File: src/rtl/cpu_oci_trace_capture.sv
// On-chip trace capture buffer: records non-zero trace counts into a circular RAM,
// freezes a programmable number of captures after a trigger, then drains oldest-first.
module cpu_oci_trace_capture #(
  parameter int DATA_W    = 30,
  parameter int CNT_W     = 4,
  parameter int DEPTH     = 16,
  parameter int POST_TRIG = 4
) (
  input  logic                       clk,
  input  logic                       reset,
  input  logic [DATA_W-1:0]          dct_buffer,
  input  logic [CNT_W-1:0]           dct_count,
  input  logic                       test_ending,
  input  logic                       test_has_ended,
  input  logic                       rearm,
  input  logic                       rd_req,
  output logic [CNT_W+DATA_W-1:0]    rd_data,
  output logic                       rd_valid,
  output logic                       frozen,
  output logic                       wrapped,
  output logic [$clog2(DEPTH):0]     fill,
  output logic [15:0]                dropped
);

  localparam int unsigned AW = $clog2(DEPTH);
  localparam int unsigned EW = CNT_W + DATA_W;

  typedef enum logic [1:0] {ARMED, POST, FROZEN} state_t;

  state_t         state, state_nxt;
  logic [AW-1:0]  wptr;
  logic [AW-1:0]  optr;
  logic [AW:0]    postcnt;
  logic [EW-1:0]  mem [DEPTH];
  logic           capture;
  logic           full;
  logic           do_read;
  logic           do_rearm;

  assign capture  = (dct_count != '0) && (state != FROZEN);
  assign full     = (fill == (AW+1)'(DEPTH));
  assign do_rearm = (state == FROZEN) && rearm;
  // rearm takes precedence over a simultaneous read request
  assign do_read  = (state == FROZEN) && rd_req && !rearm && (fill != '0);

  always_ff @(posedge clk or posedge reset) begin
    if (reset) state <= ARMED;
    else       state <= state_nxt;
  end

  always_comb begin
    state_nxt = state;
    unique case (state)
      ARMED: begin
        if (test_has_ended)   state_nxt = FROZEN;
        else if (test_ending) state_nxt = (POST_TRIG == 0) ? FROZEN : POST;
      end
      POST: begin
        if (test_has_ended || (capture && postcnt == (AW+1)'(1))) state_nxt = FROZEN;
      end
      FROZEN: begin
        if (rearm) state_nxt = ARMED;
      end
      default: state_nxt = ARMED;
    endcase
  end

  always_ff @(posedge clk or posedge reset) begin
    if (reset) begin
      wptr     <= '0;
      optr     <= '0;
      postcnt  <= '0;
      fill     <= '0;
      wrapped  <= 1'b0;
      dropped  <= '0;
      frozen   <= 1'b0;
      rd_valid <= 1'b0;
    end else begin
      frozen   <= (state_nxt == FROZEN);
      rd_valid <= do_read;
      if (do_rearm) begin
        wptr    <= '0;
        optr    <= '0;
        fill    <= '0;
        wrapped <= 1'b0;
        dropped <= '0;
      end else begin
        if (capture) begin
          wptr <= wptr + 1'b1;
          if (full) begin
            optr    <= optr + 1'b1;
            wrapped <= 1'b1;
          end else begin
            fill <= fill + 1'b1;
          end
        end
        if (do_read) begin
          optr <= optr + 1'b1;
          fill <= fill - 1'b1;
        end
        if ((state == FROZEN) && (dct_count != '0) && (dropped != '1))
          dropped <= dropped + 1'b1;
        // the trigger cycle loads postcnt; only captures in POST count down
        if ((state == ARMED) && test_ending && !test_has_ended)
          postcnt <= (AW+1)'(POST_TRIG);
        else if ((state == POST) && capture)
          postcnt <= postcnt - 1'b1;
      end
    end
  end

  always_ff @(posedge clk) begin
    if (capture) mem[wptr] <= {dct_count, dct_buffer};
  end

  always_ff @(posedge clk or posedge reset) begin
    if (reset)        rd_data <= '0;
    else if (do_read) rd_data <= mem[optr];
  end

endmodule

File: config.mk
export PLATFORM = ihp-sg13g2
export DESIGN_NAME = cpu_oci_trace_capture
export DESIGN_NICKNAME = d
export VERILOG_FILES = /design/src/rtl/cpu_oci_trace_capture.sv
export SDC_FILE = /design/constraint.sdc
export NUM_CORES = 1
export LEC_CHECK = 0
export BUFFER_PORTS_ARGS = -buffer_cell sg13g2_buf_1
export CAP_MARGIN = 10
export CORE_MARGIN = 20
export CORE_UTILIZATION = 59
export CTS_CLUSTER_DIAMETER = 100
export DETAILED_ROUTE_END_ITERATION = 7
export GPL_TIMING_DRIVEN = 0
export PLACE_DENSITY = 0.8
export REMOVE_ABC_BUFFERS = 1
export SLEW_MARGIN = 25
export SYNTH_ARGS = -nofsm -noshare
export SYNTH_HDL_FRONTEND = slang
export SYNTH_SLANG_ARGS = --single-unit
File: constraint.sdc
create_clock -name clk -period 3.15 [get_ports clk]
set_clock_uncertainty 0.2 [all_clocks]
set_input_delay 0.1575 -clock clk [delete_from_list [all_inputs] [get_ports clk]]
set_output_delay 0.1575 -clock clk [all_outputs]
set_load 0.005 [all_outputs]
File: ihp-sg13g2_excerpts/config.mk
# Excerpt of ihp-sg13g2/config.mk
# A value set with ?= is a default, which the design's own settings replace.
export DONT_USE_CELLS += \
sg13g2_lgcp_1 \
sg13g2_sighold \
sg13g2_slgcp_1 \
sg13g2_dfrbp_2
export CORE_MARGIN ?= 17.5
export PLACE_DENSITY ?= 0.65
export MIN_ROUTING_LAYER    ?= Metal2
export MAX_ROUTING_LAYER    ?= Metal5
File: ihp-sg13g2_excerpts/tech.lef
# Excerpt of ihp-sg13g2/lef/sg13g2_tech.lef
LAYER Metal1
  TYPE ROUTING ;
  DIRECTION HORIZONTAL ;
  PITCH 0.42 ;
  WIDTH 0.16 ;
END Metal1
LAYER Metal2
  TYPE ROUTING ;
  DIRECTION VERTICAL ;
  PITCH 0.48 ;
  WIDTH 0.20 ;
END Metal2
LAYER Metal3
  TYPE ROUTING ;
  DIRECTION HORIZONTAL ;
  PITCH 0.42 ;
  WIDTH 0.20 ;
END Metal3
LAYER Metal4
  TYPE ROUTING ;
  DIRECTION VERTICAL ;
  PITCH 0.48 ;
  WIDTH 0.20 ;
END Metal4
LAYER Metal5
  TYPE ROUTING ;
  DIRECTION HORIZONTAL ;
  PITCH 0.42 ;
  WIDTH 0.20 ;
END Metal5
# Excerpt of ihp-sg13g2/lef/sg13g2_stdcell.lef
SITE CoreSite
  CLASS CORE ;
  SIZE 0.48 BY 3.78 ;
END CoreSite
File: ihp-sg13g2_excerpts/setRC.tcl
# Excerpt of ihp-sg13g2/setRC.tcl
# Resistance in kohm and capacitance in pF, per um of wire. Final timing uses extracted values instead.
set_layer_rc -layer Metal2 -resistance 2.53519E-03 -capacitance 1.69121E-04
set_layer_rc -layer Metal3 -resistance 1.54329E-03 -capacitance 1.82832E-04
set_layer_rc -layer Metal4 -resistance 6.31424E-04 -capacitance 1.66454E-04
set_layer_rc -layer Metal5 -resistance 6.84051E-04 -capacitance 8.57431E-05
set_wire_rc -signal -resistance 2.07259E-03 -capacitance 1.73072E-04
set_wire_rc -clock -resistance 2.48603E-03 -capacitance 1.44812E-04
File: ihp-sg13g2_excerpts/cells.lib
/* Excerpt of the cell library that the flow read, with its values unchanged. Cells: for some kinds
   of gate, the type with the most total area after synthesis (run 1). Some cells of the worst setup
   path after layout (run 1) are included. Delay tables are given for some arcs of that path. Where
   several tables fit an arc's edges, the slowest sets its delay; tables that set no delay on this
   path are left out. Further tables are examples, with their first few index points only.
   Everything else is left out. */
/* ihp-sg13g2/lib/sg13g2_stdcell_typ_1p20V_25C.lib */
library (sg13g2_stdcell_typ_1p20V_25C) {
  delay_model : table_lookup;
  capacitive_load_unit (1,pf);
  leakage_power_unit : "1pW";
  time_unit : "1ns";
  voltage_unit : "1V";
  nom_temperature : 25;
  nom_voltage : 1.2;
  operating_conditions (sg13g2_stdcell_typ_1p20V_25C) {
    process : 1;
    temperature : 25;
    voltage : 1.2;
  }
  power_lut_template (POWER_7x7ds1) {
    variable_1 : input_transition_time;
    variable_2 : total_output_net_capacitance;
  }
  lu_table_template (TIMING_DELAY_7x7ds1) {
    variable_1 : input_net_transition;
    variable_2 : total_output_net_capacitance;
  }
  power_lut_template (passive_POWER_7x1ds1) {
    variable_1 : input_transition_time;
  }
  cell (sg13g2_buf_8) {
    area : 23.5872;
    cell_leakage_power : 692.69;
    pin (X) {
      direction : "output";
      function : "A";
    }
    pin (A) {
      direction : "input";
      capacitance : 0.00856578;
    }
  }
  cell (sg13g2_dfrbpq_1) {
    area : 48.9888;
    cell_leakage_power : 510.516;
    pin (Q) {
      direction : "output";
      function : "IQ";
    }
    pin (CLK) {
      direction : "input";
      capacitance : 0.00276968;
      internal_power () {
        rise_power (passive_POWER_7x1ds1) {
          index_1 ("0.0186, 0.0966");
          values ( \
            "0.0110468, 0.0106605" \
          );
        }
      }
    }
    pin (D) {
      direction : "input";
      capacitance : 0.00141962;
    }
    pin (RESET_B) {
      direction : "input";
      capacitance : 0.00508666;
    }
    ff (IQ,IQN) {
      clear : "RESET_B'";
      clocked_on : "CLK";
      next_state : "D";
    }
  }
  cell (sg13g2_dlygate4sd3_1) {
    area : 16.3296;
    pin (X) {
      direction : "output";
      function : "A";
      timing () {
        related_pin : "A";
        timing_sense : positive_unate;
        timing_type : combinational;
        cell_rise (TIMING_DELAY_7x7ds1) {
          index_1 ("0.0186, 0.0966, 0.174, 0.3294, 0.6408, 1.263, 2.5074");
          index_2 ("0.001, 0.0234, 0.039, 0.0648, 0.108, 0.18, 0.3");
          values ( \
            "0.345051, 0.422955, 0.467798, 0.540285, 0.660611, 0.859992, 1.19218", \
            "0.385669, 0.463611, 0.508373, 0.581009, 0.70106, 0.900757, 1.23277", \
            "0.415674, 0.493533, 0.53849, 0.610883, 0.731079, 0.930462, 1.26296", \
            "0.461351, 0.539393, 0.584227, 0.656789, 0.776793, 0.976513, 1.30874", \
            "0.528205, 0.60632, 0.651133, 0.723748, 0.843957, 1.04332, 1.37549", \
            "0.623385, 0.701443, 0.746487, 0.818748, 0.938895, 1.13876, 1.4709", \
            "0.743936, 0.822147, 0.867085, 0.939523, 1.05976, 1.25922, 1.59155" \
          );
        }
      }
    }
    pin (A) {
      direction : "input";
      capacitance : 0.00150175;
    }
  }
  cell (sg13g2_mux2_1) {
    area : 18.144;
    cell_leakage_power : 246.339;
    pin (X) {
      direction : "output";
      function : "(!S*A0)+(S*A1)";
      timing () {
        related_pin : "S";
        timing_sense : negative_unate;
        timing_type : combinational;
        when : "(A0 * !A1)";
        cell_fall (TIMING_DELAY_7x7ds1) {
          index_1 ("0.0186, 0.0966, 0.174, 0.3294, 0.6408, 1.263, 2.5074");
          index_2 ("0.001, 0.0234, 0.039, 0.0648, 0.108, 0.18, 0.3");
          values ( \
            "0.138607, 0.204684, 0.240811, 0.299048, 0.395457, 0.555442, 0.821987", \
            "0.171992, 0.237997, 0.274246, 0.332492, 0.428918, 0.58914, 0.855724", \
            "0.193266, 0.259153, 0.295551, 0.353757, 0.450214, 0.610351, 0.876965", \
            "0.223782, 0.289763, 0.326061, 0.384371, 0.480781, 0.640974, 0.90745", \
            "0.268417, 0.334422, 0.370815, 0.429111, 0.525507, 0.685743, 0.952196", \
            "0.330238, 0.396961, 0.433315, 0.491585, 0.588106, 0.748273, 1.01484", \
            "0.412935, 0.481315, 0.517845, 0.576458, 0.672935, 0.833431, 1.0999" \
          );
        }
      }
      internal_power () {
        related_pin : "S";
        rise_power (POWER_7x7ds1) {
          index_1 ("0.0186, 0.0966");
          index_2 ("0.001, 0.0234");
          values ( \
            "0.00907677, 0.00945737", \
            "0.00898543, 0.00934673" \
          );
        }
      }
    }
    pin (A0) {
      direction : "input";
      capacitance : 0.00278055;
    }
    pin (A1) {
      direction : "input";
      capacitance : 0.00288461;
    }
    pin (S) {
      direction : "input";
      capacitance : 0.00505031;
    }
  }
  cell (sg13g2_nor2_1) {
    area : 7.2576;
    cell_leakage_power : 82.9235;
    pin (Y) {
      direction : "output";
      function : "!(A+B)";
      timing () {
        related_pin : "A";
        timing_sense : negative_unate;
        timing_type : combinational;
        cell_rise (TIMING_DELAY_7x7ds1) {
          index_1 ("0.0186, 0.0966, 0.174, 0.3294, 0.6408, 1.263, 2.5074");
          index_2 ("0.001, 0.0234, 0.039, 0.0648, 0.108, 0.18, 0.3");
          values ( \
            "0.0419479, 0.172917, 0.262696, 0.410879, 0.65908, 1.07259, 1.76256", \
            "0.0656106, 0.20404, 0.294121, 0.442904, 0.691418, 1.10509, 1.79543", \
            "0.078468, 0.231196, 0.322426, 0.471306, 0.720053, 1.13415, 1.82326", \
            "0.0942048, 0.278964, 0.376611, 0.528871, 0.778382, 1.19248, 1.88214", \
            "0.113173, 0.354733, 0.468592, 0.635964, 0.89528, 1.31255, 2.0027", \
            "0.138483, 0.462657, 0.607311, 0.806095, 1.09842, 1.54006, 2.23976", \
            "0.171975, 0.607649, 0.801928, 1.06065, 1.41535, 1.92632, 2.68189" \
          );
        }
      }
    }
    pin (A) {
      direction : "input";
      capacitance : 0.00304068;
    }
    pin (B) {
      direction : "input";
      capacitance : 0.00291906;
    }
  }
  cell (sg13g2_o21ai_1) {
    area : 9.072;
    cell_leakage_power : 126.64;
    pin (Y) {
      direction : "output";
      function : "!((A1+A2)*B1)";
    }
    pin (A1) {
      direction : "input";
      capacitance : 0.00337155;
    }
    pin (A2) {
      direction : "input";
      capacitance : 0.0033406;
    }
    pin (B1) {
      direction : "input";
      capacitance : 0.00320963;
    }
  }
}
### The excerpt's cells in the synthesized netlist (run 1)

Cells by type:

| cell | count | area of all instances (sq um) |
|---|---|---|
| dfrbpq_1 | 616 | 30177.1 |
| mux2_1 | 580 | 10523.5 |
| buf_8 | 48 | 1132.2 |
| o21ai_1 | 24 | 217.7 |
| nor2_1 | 28 | 203.2 |
| types not in the excerpt (30) | 503 | 9866.6 |
| total | 1799 | 52120.3 |

### Slew, load and delay along the final worst setup path (run 1)

Loads are pin plus wire capacitance. Wire resistance can move a delay away from a plain table lookup.

| launch | value |
|---|---|
| kind | in2reg |
| input arrival | 0.1575 ns |

Arc by arc:

| cell | timing arc | edge in and out | wire delay to the input (ns) | slew at the input (ns) | output load (pF) | cell delay (ns) |
|---|---|---|---|---|---|---|
| dlygate4sd3_1 | A to X | rise to rise | 0.0001 | 0.0002 | 0.0168 | 0.3901 |
| buf_1 | A to X | rise to rise | 0.0005 | 0.0865 | 0.0069 | 0.0960 |
| buf_1 | A to X | rise to rise | 0.0001 | 0.0389 | 0.0257 | 0.1304 |
| nor4_2 | A to Y | rise to fall | 0.0004 | 0.1108 | 0.0176 | 0.0918 |
| buf_1 | A to X | fall to fall | 0.0004 | 0.0713 | 0.0530 | 0.1965 |
| nor2_2 | B to Y | fall to rise | 0.0002 | 0.1681 | 0.0142 | 0.1190 |
| nand3_1 | C to Y | rise to fall | 0.0002 | 0.0977 | 0.0336 | 0.2852 |
| nor2_1 | A to Y | fall to rise | 0.0003 | 0.2952 | 0.0070 | 0.1380 |
| buf_1 | A to X | rise to rise | 0.0001 | 0.1031 | 0.0878 | 0.3285 |
| buf_1 | A to X | rise to rise | 0.0002 | 0.3602 | 0.1071 | 0.4381 |
| buf_1 | A to X | rise to rise | 0.0009 | 0.4378 | 0.0968 | 0.4217 |
| mux2_1 | S to X | rise to fall | 0.0012 | 0.3965 | 0.0053 | 0.2460 |

| end of the path | value |
|---|---|
| arrival | 3.0435 ns |
| data required time | 3.1516 ns |
| path slack | 0.1081 ns |

==> key figures, run 1 <==
Yosys
  – Distinct cells, synth: 35
  – Largest cells by area after synthesis: dfrbpq_1 58%, mux2_1 20%, mux4_1 12%
  – Top cell type's share of synthesized area: 0.579
  – Mean Syn Cell Area: just under 30 µm²
  – Synth warn: 1
  – Top FF cell, synth: dfrbpq_1
  – Largest area contributor in the netlist: dfrbpq_1
  – Top-count cell post-synth: dfrbpq_1
  – Commonest cells in the netlist: 616 x dfrbpq_1, 580 x mux2_1, 170 x mux4_1
  – Sequential cell area fraction in the yosys report: 0.579
  – Mapped Area: about 52000 µm²
  – Yosys reg bits: 616
  – Synth Instances: 1799

Timing
  – Fin. Hold Viols: 0
  – Setup TNS: 0 ps
  – RSZ-0062 raised after global routing: false
  – Tmin final: 3040 ps
  – Final setup viols: 0
  – Highest clock rate: 329 MHz
  – Final period utilization: 0.966
  – Worst-margin pin slew: 557 ps
  – Slew HR: 0.778
  – Max-slew violations: 0
  – Max-fanout violation count: 1

Die
  – Ports: roughly 100
  – Die height: 337 µm
  – Core Area: 86300 µm²
  – Total die area: 114000 µm²
  – Horiz. Die Dim: 337 µm
  – Row count: 77
  – N_taps: 0
  – Effective utilization at floorplan: 0.604

Pwr
  – Cell-internal power: 24.4 mW
  – Combinational share of power: 0.237
  – NetSw: ~6.2 mW
  – Flop pwr share: 0.542
  – Leak: 2090 nW
  – Total Power Consumption: 30.6 mW
  – Switch share: 0.203
  – VDD IR max: 0.00823 V
  – Clk pwr share: 0.220
  – P per Cell Area: 504 nW/µm²

Global route
  – First-pass GRT wire length: 149000 µm
  – Initial antenna violation count: 0
  – GRT Total Usage: 0.116
  – Overflow after GRT: 0
  – Vias in the first global route: about 18000
  – Largest net degree at the start of global routing: 17

Setup path
  – Reg2reg setup slack: about 350 ps
  – Req. time, crit path: 3150 ps
  – Reg-to-Reg End: mem[15][0]
  – Setup Crit Path Kind: in2reg
  – CP max-delay cell: buf_1
  – Delay of the slowest critical-path stage: 440 ps
  – CP Capture Type: flip-flop
  – Reg2reg path depth: 9
  – Worst EP arrival: slightly above 3000 ps
  – Worst path cell trace: dlygate4sd3_1 > buf_1 > buf_1 > nor4_2 > buf_1 > nor2_2 > nand3_1 > nor2_1 > buf_1 > buf_1 > buf_1 > mux2_1
  – Launching point of the worst reg2reg path: frozen
  – Worst-path maximum fanout: 8
  – Critical path's most frequent cell: buf_1
  – Critical Path Start Type: primary input

Routing
  – Total Wirelength: 101000 µm
  – Routed Antenna Nets: 0
  – Vias: roughly 17000
  – Vias/cell: 6.44
  – DRC Markers: 0
  – Drt wl/cell: between 30 and 40 µm
  – Metal3 WL: 45900 µm
  – DR WL Metal4: 2620 µm
  – Drt pass-1 iters: 4
  – Metal2 WL: 52700 µm
  – Drt first-iter violations: ~1000

Layout
  – FF+latch area: about 30000 µm²
  – Multi-input logic area: 19000 µm²
  – Fillcell total: 3380
  – Fin nets: around 2600
  – Fraction of layout cells with a size suffix above 1: 0.0426
  – Antenna Cells: 0
  – Area Overhead vs Synth: 16.6%

Clocking
  – CTS tree: done
  – Maximum clock path buffer count: 3
  – Clock insertion delay at the later pin of the skew report: 330 ps
  – Root Driver: buf_16
  – Num CTS Buffers: 94
  – H-tree depth: 4
  – CTS Sinks: 616
  – Clock transition at path regs: 20 ps

Flow run
  – # Max-Cap Violations: 0

Placement
  – Placer Congestion: between 0.4 and 0.5
  – DP HPWL: approximately 72000 µm
  – IO buf count: 97

Min path
  – Hold Path Cell Cnt: 2
  – HP Start: wrapped
  – Hold path endpoint: wrapped
  – HP Class: reg2reg

Run status
  – Violated checks: fanout limit
  – Outcome: finished, violations left
[area by class of cell]
type | count | share of cell area
sequential | 616 | 0.497
multi-input combinational | 949 | 0.312
clock buffer | 97 | 0.0724
tie | 544 | 0.0650
timing repair buffer | 385 | 0.0527
inverter | 12 | 0.00108
[cell usage in the layout (no fill, tap or decap)]
| cell type | count |
|---|---|
| dlygate4sd3_1 | 44 |
| nor3_2 | 3 |
| or3_1 | 5 |
| xor2_1 | 3 |
| buf_2 | 6 |
| dfrbpq_1 | 616 |
| a22oi_1 | 3 |
| buf_16 | 97 |
| nand2_1 | 13 |
| or2_1 | 7 |
| and2_1 | 4 |
| nor2b_2 | 1 |
| or4_1 | 4 |
| nand4_1 | 4 |
| o21ai_1 | 24 |
| inv_1 | 12 |
| and4_1 | 5 |
| a21oi_1 | 16 |
| nor2_1 | 28 |
| xnor2_1 | 4 |
| nand3_1 | 17 |
| nor2b_1 | 4 |
| mux2_1 | 580 |
| nor3_1 | 17 |
| nand2b_1 | 15 |
| nor2_2 | 2 |
| buf_1 | 335 |
| mux4_1 | 170 |
| and3_1 | 4 |
| a21o_1 | 4 |
| tiehi | 544 |
| nand3b_1 | 3 |
| nor4_2 | 2 |
| nor4_1 | 7 |
[critical path, delay by kind of cell]
family / cells / cell delay, ps
buf+inv: 7 / 2010
simple gates: 4 / 640
mux: 1 / 250
[per-layer routing]
metal   vias up  part of all wire  track usage
Metal5        -           0.00077            0
Metal4       11             0.026      0.00161
Metal3      410              0.45        0.192
Metal2     8021              0.52        0.279
Metal1     8331                 -            -
[worst max-delay path by stage]
stage / start / endpoint / slack [ps] / cells after the start
floorplan: optr[2] / rd_data[0] / -2210 / 3
global placement: optr[2] / rd_data[15] / -3980 / 3
detailed placement: dct_count[1] / mem[5][15] / -260 / 12
CTS: dct_count[3] / mem[5][20] / 40 / 12
global route: dct_count[3] / mem[15][0] / 10 / 12
finish: dct_count[2] / mem[15][0] / 110 / 12
[timing repair]
action / CTS / global route
endpoints found under the setup margin: 0 / 49
hold buffers: 44 / 0
resized for setup: 0 / 6
endpoints found under the hold margin: 343 / 0
setup buffers: 0 / 0
[state kept, by name, summed over array words and instances (netlist names)]
signal    flops
wptr          4
state         1
optr          4
rd_data      34
dropped      16
wrapped       1
frozen        1
rd_valid      1
mem         544
fill          5
postcnt       5
[cell families (layout without fill, tap and decap cells)]
kind of cell              count (synthesis)  after routing  share of synthesized area
DFF                                     616            616                      0.579
xor gates and xnor gates                  7              7                    0.00195
other                                     1            544                   0.000139
muxes                                   750            750                      0.326
buffers and inverters                   233            494                     0.0572
AOI/OAI and AO/OA                        47             47                    0.00856
and+or+nand+nor                         145            145                     0.0270
[stage by stage]
| stage | instance area, µm² | worst slack [ps] | util | hold slack, ps | cells |
|---|---|---|---|---|---|
| global route | 60800 | 12.0 | 0.704 | 101 | 2603 |
| floorplan | 53100 | -2210 | - | 76.3 | 2121 |
| detailed placement | 55600 | -259 | 0.644 | 91.0 | 2462 |
| CTS | 60700 | 41.0 | 0.704 | 66.9 | 2603 |
| finish | 60800 | 108 | 0.704 | 103 | 2603 |
| global placement | 53900 | -3980 | 0.624 | 84.6 | 2218 |
[power groups by stage]
| stage | clock (mW) | sequential, mW | combinational, mW |
|---|---|---|---|
| 3_3_place_gp | 0 | 17.0 | 8.02 |
| 5_1_grt | 7.03 | 16.9 | 7.73 |
| 3_5_place_dp | 0 | 16.7 | 7.14 |
| 6_report | 6.75 | 16.6 | 7.27 |
| 4_1_cts | 6.75 | 16.6 | 7.27 |
| 2_1_floorplan | 0 | 16.7 | 6.61 |
(Power assumes the default switching activity.)
==> inputs of run 2 (changes only) <==
==> constraint.sdc (replaced) <==
create_clock -name clk -period 3.42 [get_ports clk]
set_clock_uncertainty 0.2 [all_clocks]
set_input_delay 0.171 -clock clk [delete_from_list [all_inputs] [get_ports clk]]
set_output_delay 0.171 -clock clk [all_outputs]
set_load 0.005 [all_outputs]
==> run 2 against run 1 <==
  * Cell count is 0.27% lower
  * Routed wire length about the same
  * Via count is 0.30% lower
  * Worst hold slack got worse by 64 ps
  * Register-to-register slack gained 280 ps
  * Critical path depth increased by 1
  * Clock power is 7.9% lower
  * Critical endpoint is now mem[5][20]
  * The run still ends with fanout limit unresolved
  * Highest routed layer unchanged
  * Die area unchanged
  * Critical path type unchanged
==> key figures, run 2 (synthesis gave the netlist of run 1 again) <==
Run status
  – Outcome: finished, violations left
  – Violated checks: fanout limit

Setup path
  – CP Capture Type: flip-flop
  – Worst-path maximum fanout: 8
  – Req. time, crit path: ~3400 ps
  – Critical Path Start Type: primary input
  – Setup crit start: dct_count[0]
  – Setup Crit Path Kind: in2reg
  – Launching point of the worst reg2reg path: state[0]
  – Worst EP arrival: about 3300 ps
  – Reg2reg path depth: 9

Routing
  – Drt pass-1 iters: 4
  – Vias: 16700
  – Metal2 WL: 52600 µm
  – Drt first-iter violations: 967
  – Metal3 WL: 45900 µm
  – DR WL Metal4: roughly 2600 µm
  – DRC Markers: 0
  – Routed Antenna Nets: 0
  – Drt wl/cell: 39.0 µm
  – Vias/cell: 6.44
  – Total Wirelength: between 100000 and 150000 µm

Pwr
  – Leak: 2090 nW
  – Cell-internal power: 22.5 mW
  – Combinational share of power: 0.237
  – Switch share: 0.203
  – VDD IR max: 0.00771 V
  – Clk pwr share: 0.220
  – P per Cell Area: 465 nW/µm²
  – Flop pwr share: 0.543
  – NetSw: approximately 5.7 mW

Timing
  – Worst-margin pin slew: 548 ps
  – Final setup viols: 0
  – Slew HR: 0.781
  – Highest clock rate: 304 MHz
  – Final period utilization: 0.962
  – Max-slew violations: 0
  – Fin. Hold Viols: 0
  – Tmin final: 3290 ps
  – RSZ-0062 raised after global routing: false
  – Max-fanout violation count: 1
  – Hold WS: approximately 40 ps

Global route
  – First-pass GRT wire length: 149000 µm
  – Overflow after GRT: 0
  – GRT Total Usage: 0.116
  – Initial antenna violation count: 0
  – Vias in the first global route: approximately 18000
  – Largest net degree at the start of global routing: 17

Layout
  – Fraction of layout cells with a size suffix above 1: 0.0435
  – Fin nets: 2635
  – Fillcell total: around 3400
  – Reg with most FFs: mem
  – Antenna Cells: 0
  – Largest regs: mem: 544 flops, rd_data: 34 flops, dropped: 16 flops
  – Max reg flops: between 500 and 600
  – Commonest non-fill, non-tap cells in the layout: 616 x dfrbpq_1, 580 x mux2_1, 544 x tiehi
  – Final core utilization: 0.702
  – Commonest non-fill, non-tap cell in the layout: dfrbpq_1
  – Area Overhead vs Synth: 16.3%

Flow run
  – # Max-Cap Violations: 0

Clocking
  – Clock transition at path regs: 20 ps
  – H-tree depth: 4
  – Maximum clock path buffer count: 3
  – CTS Sinks: 616
  – Clock insertion delay at the later pin of the skew report: 330 ps
  – Root Driver: buf_16
  – CTS tree: done
  – Post-CTS Setup Inserts: 0
  – Num CTS Buffers: 94

Die
  – Total die area: approximately 110000 µm²
  – Core Area: 86300 µm²
  – Ports: 98
  – Row count: 77
  – Effective utilization at floorplan: 0.604
  – Die height: 337 µm
  – N_taps: 0
  – Horiz. Die Dim: 337 µm

Placement
  – IO buf count: 97
  – DP HPWL: between 70000 and 80000 µm
  – Placer Congestion: 0.473

Min path
  – HP Class: in2reg
  – Hold Path Cell Cnt: 3
  – HP Start: dct_buffer[5]
==> run 2: changes by cell type in the layout (fill, tap and decap cells not counted), sizes merged <==
| cell | before | now |
|---|---|---|
| dlygate4sd3 | 44 | 37 |
==> run 2: per-stage QoR <==
step | instances | setup WS, ps | power (mW) | setup TNS, ps | instance area (µm²)
2_1_floorplan | 2121 | -1940 | 21.6 | -68790 | 53100
4_1_cts | 2596 | 5.01 | 28.2 | 0 | 60600
5_1_grt | 2596 | 49.1 | 29.1 | 0 | 60600
6_report | 2596 | 129 | 28.2 | 0 | 60600
3_5_place_dp | 2462 | -2.45 | 21.9 | -2.45 | 55600
3_3_place_gp | 2218 | -3710 | 23.3 | -490610 | 53900
==> run 2: worst max-delay path, cell delays in order <==
cell and delay [ps]:
dlygate4sd3_1 380, buf_1 110, buf_1 180, buf_1 210, nor4_2 100, buf_1 190, nor2_2 120, nand3_1 230
nor2_1 160, buf_1 400, buf_2 360, buf_1 420, mux2_1 250
==> run 2: timing repair <==
| action | 4_1_cts | 5_1_grt |
|---|---|---|
| resized for setup | 0 | 8 |
| hold buffers | 37 | 0 |
| endpoints found under the setup margin | 0 | 63 |
| endpoints found under the hold margin | 262 | 0 |
==> run 2: path summary, 6_finish.rpt <==
check	endpoint	slack [ps]
min reg2reg	wrapped	100
min	mem[15][5]	40
min in group asynchronous	rd_data[11]	200
max	mem[5][20]	130
max reg2reg	rd_data[21]	630
max in group asynchronous	dropped[8]	1130
==> run 2: final cells by class <==
class	instances	area [µm²]	area share
Sequential cell	616	30200	0.498
Timing Repair Buffer	378	3090	0.0510
Multi-Input combinational cell	949	19000	0.313
Tie cell	544	3950	0.0651
Clock buffer	97	4400	0.0726
Inverter	12	65.3	0.00108
==> run 2: routing by layer <==
| metal | vias up | part of all wire | global-route usage |
|---|---|---|---|
| Metal1 | 8328 | - | - |
| Metal3 | 412 | 0.45 | 0.191 |
| Metal5 | - | 0.00069 | 0 |
| Metal4 | 14 | 0.026 | 0.00161 |
| Metal2 | 7968 | 0.52 | 0.279 |
==> run 2: power by group through the flow <==
stage | sequential, mW | clock (mW) | combinational (mW)
after global placement | 15.7 | 0 | 7.53
after global routing | 15.5 | 6.48 | 7.10
after CTS | 15.3 | 6.22 | 6.68
final | 15.3 | 6.22 | 6.68
after detailed placement | 15.4 | 0 | 6.58
after floorplan | 15.4 | 0 | 6.20
==> inputs of run 3 (changes only) <==
--- a/config.mk
+++ b/config.mk
@@ -7,12 +7,14 @@
 export LEC_CHECK = 0
 export BUFFER_PORTS_ARGS = -buffer_cell sg13g2_buf_1
 export CAP_MARGIN = 10
+export CELL_PAD_IN_SITES_DETAIL_PLACEMENT = 2
+export CELL_PAD_IN_SITES_GLOBAL_PLACEMENT = 2
 export CORE_MARGIN = 20
-export CORE_UTILIZATION = 59
+export CORE_UTILIZATION = 48
 export CTS_CLUSTER_DIAMETER = 100
 export DETAILED_ROUTE_END_ITERATION = 7
 export GPL_TIMING_DRIVEN = 0
-export PLACE_DENSITY = 0.8
+export PLACE_DENSITY = 0.85
 export REMOVE_ABC_BUFFERS = 1
 export SLEW_MARGIN = 25
 export SYNTH_ARGS = -nofsm -noshare
==> run 3 against run 2 <==
  * Routed wire length rose by 16%
  * Clock power rose by 1%
  * Count of clock-buffer cells in the layout is the same
  * Maximum frequency decreased by 2.6%
  * Worst hold slack better by 60 ps
  * Sequential share of layout area barely moved
  * Critical path depth fell by 1
  * Critical path type unchanged
  * Via count up 2.1%
  * Critical endpoint is now mem[11][13]
  * Setup slack got worse by 89 ps
  * Register-to-register slack worse by 270 ps
  * The flow still finishes with violations (fanout limit)
  * Cell area about the same
  * Non-clock buffer count is the same
==> key figures, run 3 (synthesis gave the netlist of run 1 again) <==
Global route
  – Overflow after GRT: 0
  – GRT Total Usage: 0.111
  – Largest net degree at the start of global routing: 17
  – Initial antenna violation count: 0
  – First-pass GRT wire length: 170000 µm
  – Vias in the first global route: 18900

Pwr
  – Switch share: 0.213
  – Total Power Consumption: 28.6 mW
  – Leak: approximately 3300 nW
  – Combinational share of power: 0.239
  – Clk pwr share: 0.221
  – Flop pwr share: 0.540
  – Cell-internal power: 22.5 mW
  – VDD IR max: between 0.006 and 0.007 V
  – NetSw: about 6.1 mW
  – P per Cell Area: 471 nW/µm²

Setup path
  – Worst-path maximum fanout: 8
  – Worst path cell trace: dlygate4sd3_1 > buf_1 > buf_1 > nor4_2 > buf_1 > nor2_2 > nand3_1 > nor2_2 > buf_1 > buf_1 > buf_1 > mux2_1
  – CP max-delay cell: buf_1
  – Worst EP arrival: 3400 ps
  – CP Capture Type: flip-flop
  – Setup Crit Path Kind: in2reg
  – CP top delay family: buffers and inverters
  – Worst path bufs/invs: 7
  – Req. time, crit path: 3440 ps
  – Delay of the slowest critical-path stage: 480 ps
  – Critical Path Start Type: primary input
  – Critical path's most frequent cell: buf_1

Layout
  – Commonest non-fill, non-tap cells in the layout: 616 x dfrbpq_1, 580 x mux2_1, 544 x tiehi
  – Area Overhead vs Synth: 16.3%
  – Reg with most FFs: mem
  – Fillcell total: 5563
  – Fraction of layout cells with a size suffix above 1: 0.0404
  – Antenna Cells: 0
  – Commonest non-fill, non-tap cell in the layout: dfrbpq_1
  – Fin nets: roughly 2600
  – FF+latch area: between 30000 and 40000 µm²
  – Multi-input logic area: approximately 19000 µm²
  – Largest regs: mem: 544 flops, rd_data: 34 flops, dropped: 16 flops
  – Max reg flops: 544
  – Final Instance Area: 60600 µm²

Placement
  – DP HPWL: ~82000 µm
  – IO buf count: 97
  – Placed instance area: 55600 µm²
  – Placer Congestion: 0.485

Clocking
  – CTS tree: done
  – Clock insertion delay at the later pin of the skew report: 340 ps
  – H-tree depth: 4
  – Root Driver: buf_16
  – Post-CTS Setup Inserts: 0
  – Num CTS Buffers: 94
  – Clock transition at path regs: 30 ps
  – Post-CTS sizing: 0
  – Maximum clock path buffer count: 3
  – CTS Sinks: 616
  – Hold-fix buffers, CTS: 35

Routing
  – Drt wl/cell: 45.1 µm
  – Routed Antenna Nets: 0
  – Total Wirelength: 117000 µm
  – Vias/cell: roughly 6.6
  – Drt first-iter violations: 960
  – Metal2 WL: 66200 µm
  – Metal3 WL: 49500 µm
  – Vias: 17100
  – Drt pass-1 iters: 5
  – DRC Markers: 0
  – DR WL Metal4: 1390 µm

Timing
  – Highest clock rate: approximately 300 MHz
  – Max-fanout violation count: 1
  – Max-slew violations: 0
  – Worst-margin pin slew: 571 ps
  – RSZ-0062 raised after global routing: false
  – Slew HR: 0.772
  – Fin. Hold Viols: 0
  – Final period utilization: 0.988
  – Final setup viols: 0
  – Tmin final: 3380 ps

Run status
  – Violated checks: fanout limit
  – Outcome: finished, violations left

Die
  – N_taps: 0
  – Effective utilization at floorplan: 0.487
  – Ports: 98
  – Horiz. Die Dim: 370 µm
  – Total die area: 137000 µm²
  – Core Area: between 100000 and 150000 µm²
  – Row count: 86
  – Die height: 370 µm

Flow run
  – # Max-Cap Violations: 0

Min path
  – HP Class: reg2reg
-- run 3: stage by stage --
| stage | worst slack [ps] | setup TNS, ps | hold slack, ps | util | std cells |
|---|---|---|---|---|---|
| after floorplan | -1940 | -68790 | 77.6 | - | 2121 |
| after global placement | -3960 | -562370 | 94.6 | 0.503 | 2218 |
| after detailed placement | 230 | 0 | 95.3 | 0.520 | 2463 |
| after CTS | 148 | 0 | 3.48 | 0.566 | 2595 |
| after global routing | 13.0 | 0 | 120 | 0.566 | 2596 |
| final | 40.5 | 0 | 99.8 | 0.566 | 2596 |
-- run 3: worst reg2reg max path: cells and delay by family, from the launching register on --
kind / cells / stage delay (ps)
buffers and inverters: 4 / 1480
and+or+nand+nor: 4 / 770
muxes: 1 / 270
DFF: 1 / 220
-- run 3: power groups by stage --
stage | combinational (mW) | sequential [mW] | clock (mW)
global placement | 7.65 | 15.8 | 0
global route | 7.29 | 15.6 | 6.58
floorplan | 6.20 | 15.4 | 0
detailed placement | 6.71 | 15.4 | 0
CTS | 6.85 | 15.4 | 6.32
finish | 6.84 | 15.4 | 6.31
-- run 3: area by class of cell --
type | instances | area share
timing repair buffer | 378 | 0.0506
inverter | 12 | 0.00108
clock buffer | 97 | 0.0726
sequential | 616 | 0.498
multi-input combinational | 949 | 0.313
tie | 544 | 0.0651
-- run 3: final timing paths --
| path | startpoint | end | slack (ps) | cells past startpoint |
|---|---|---|---|---|
| worst max-delay path | dct_count[3] | mem[11][13] | 40 | 12 |
| min in group asynchronous | reset | rd_data[27] | 250 | 3 |
| worst max register to register | frozen | mem[11][13] | 360 | 9 |
| worst min register to register | wrapped | wrapped | 100 | 2 |
| worst min-delay path | wrapped | wrapped | 100 | 2 |
| max in group asynchronous | reset | fill[4] | 1840 | 6 |
-- run 3: metal layers --
layer | up-vias | share of wire | global-route usage
Metal1 | 8364 | - | -
Metal2 | 8498 | 0.57 | 0.285
Metal3 | 211 | 0.42 | 0.170
Metal4 | 0 | 0.012 | 0.000554
Metal5 | - | 0 | 0
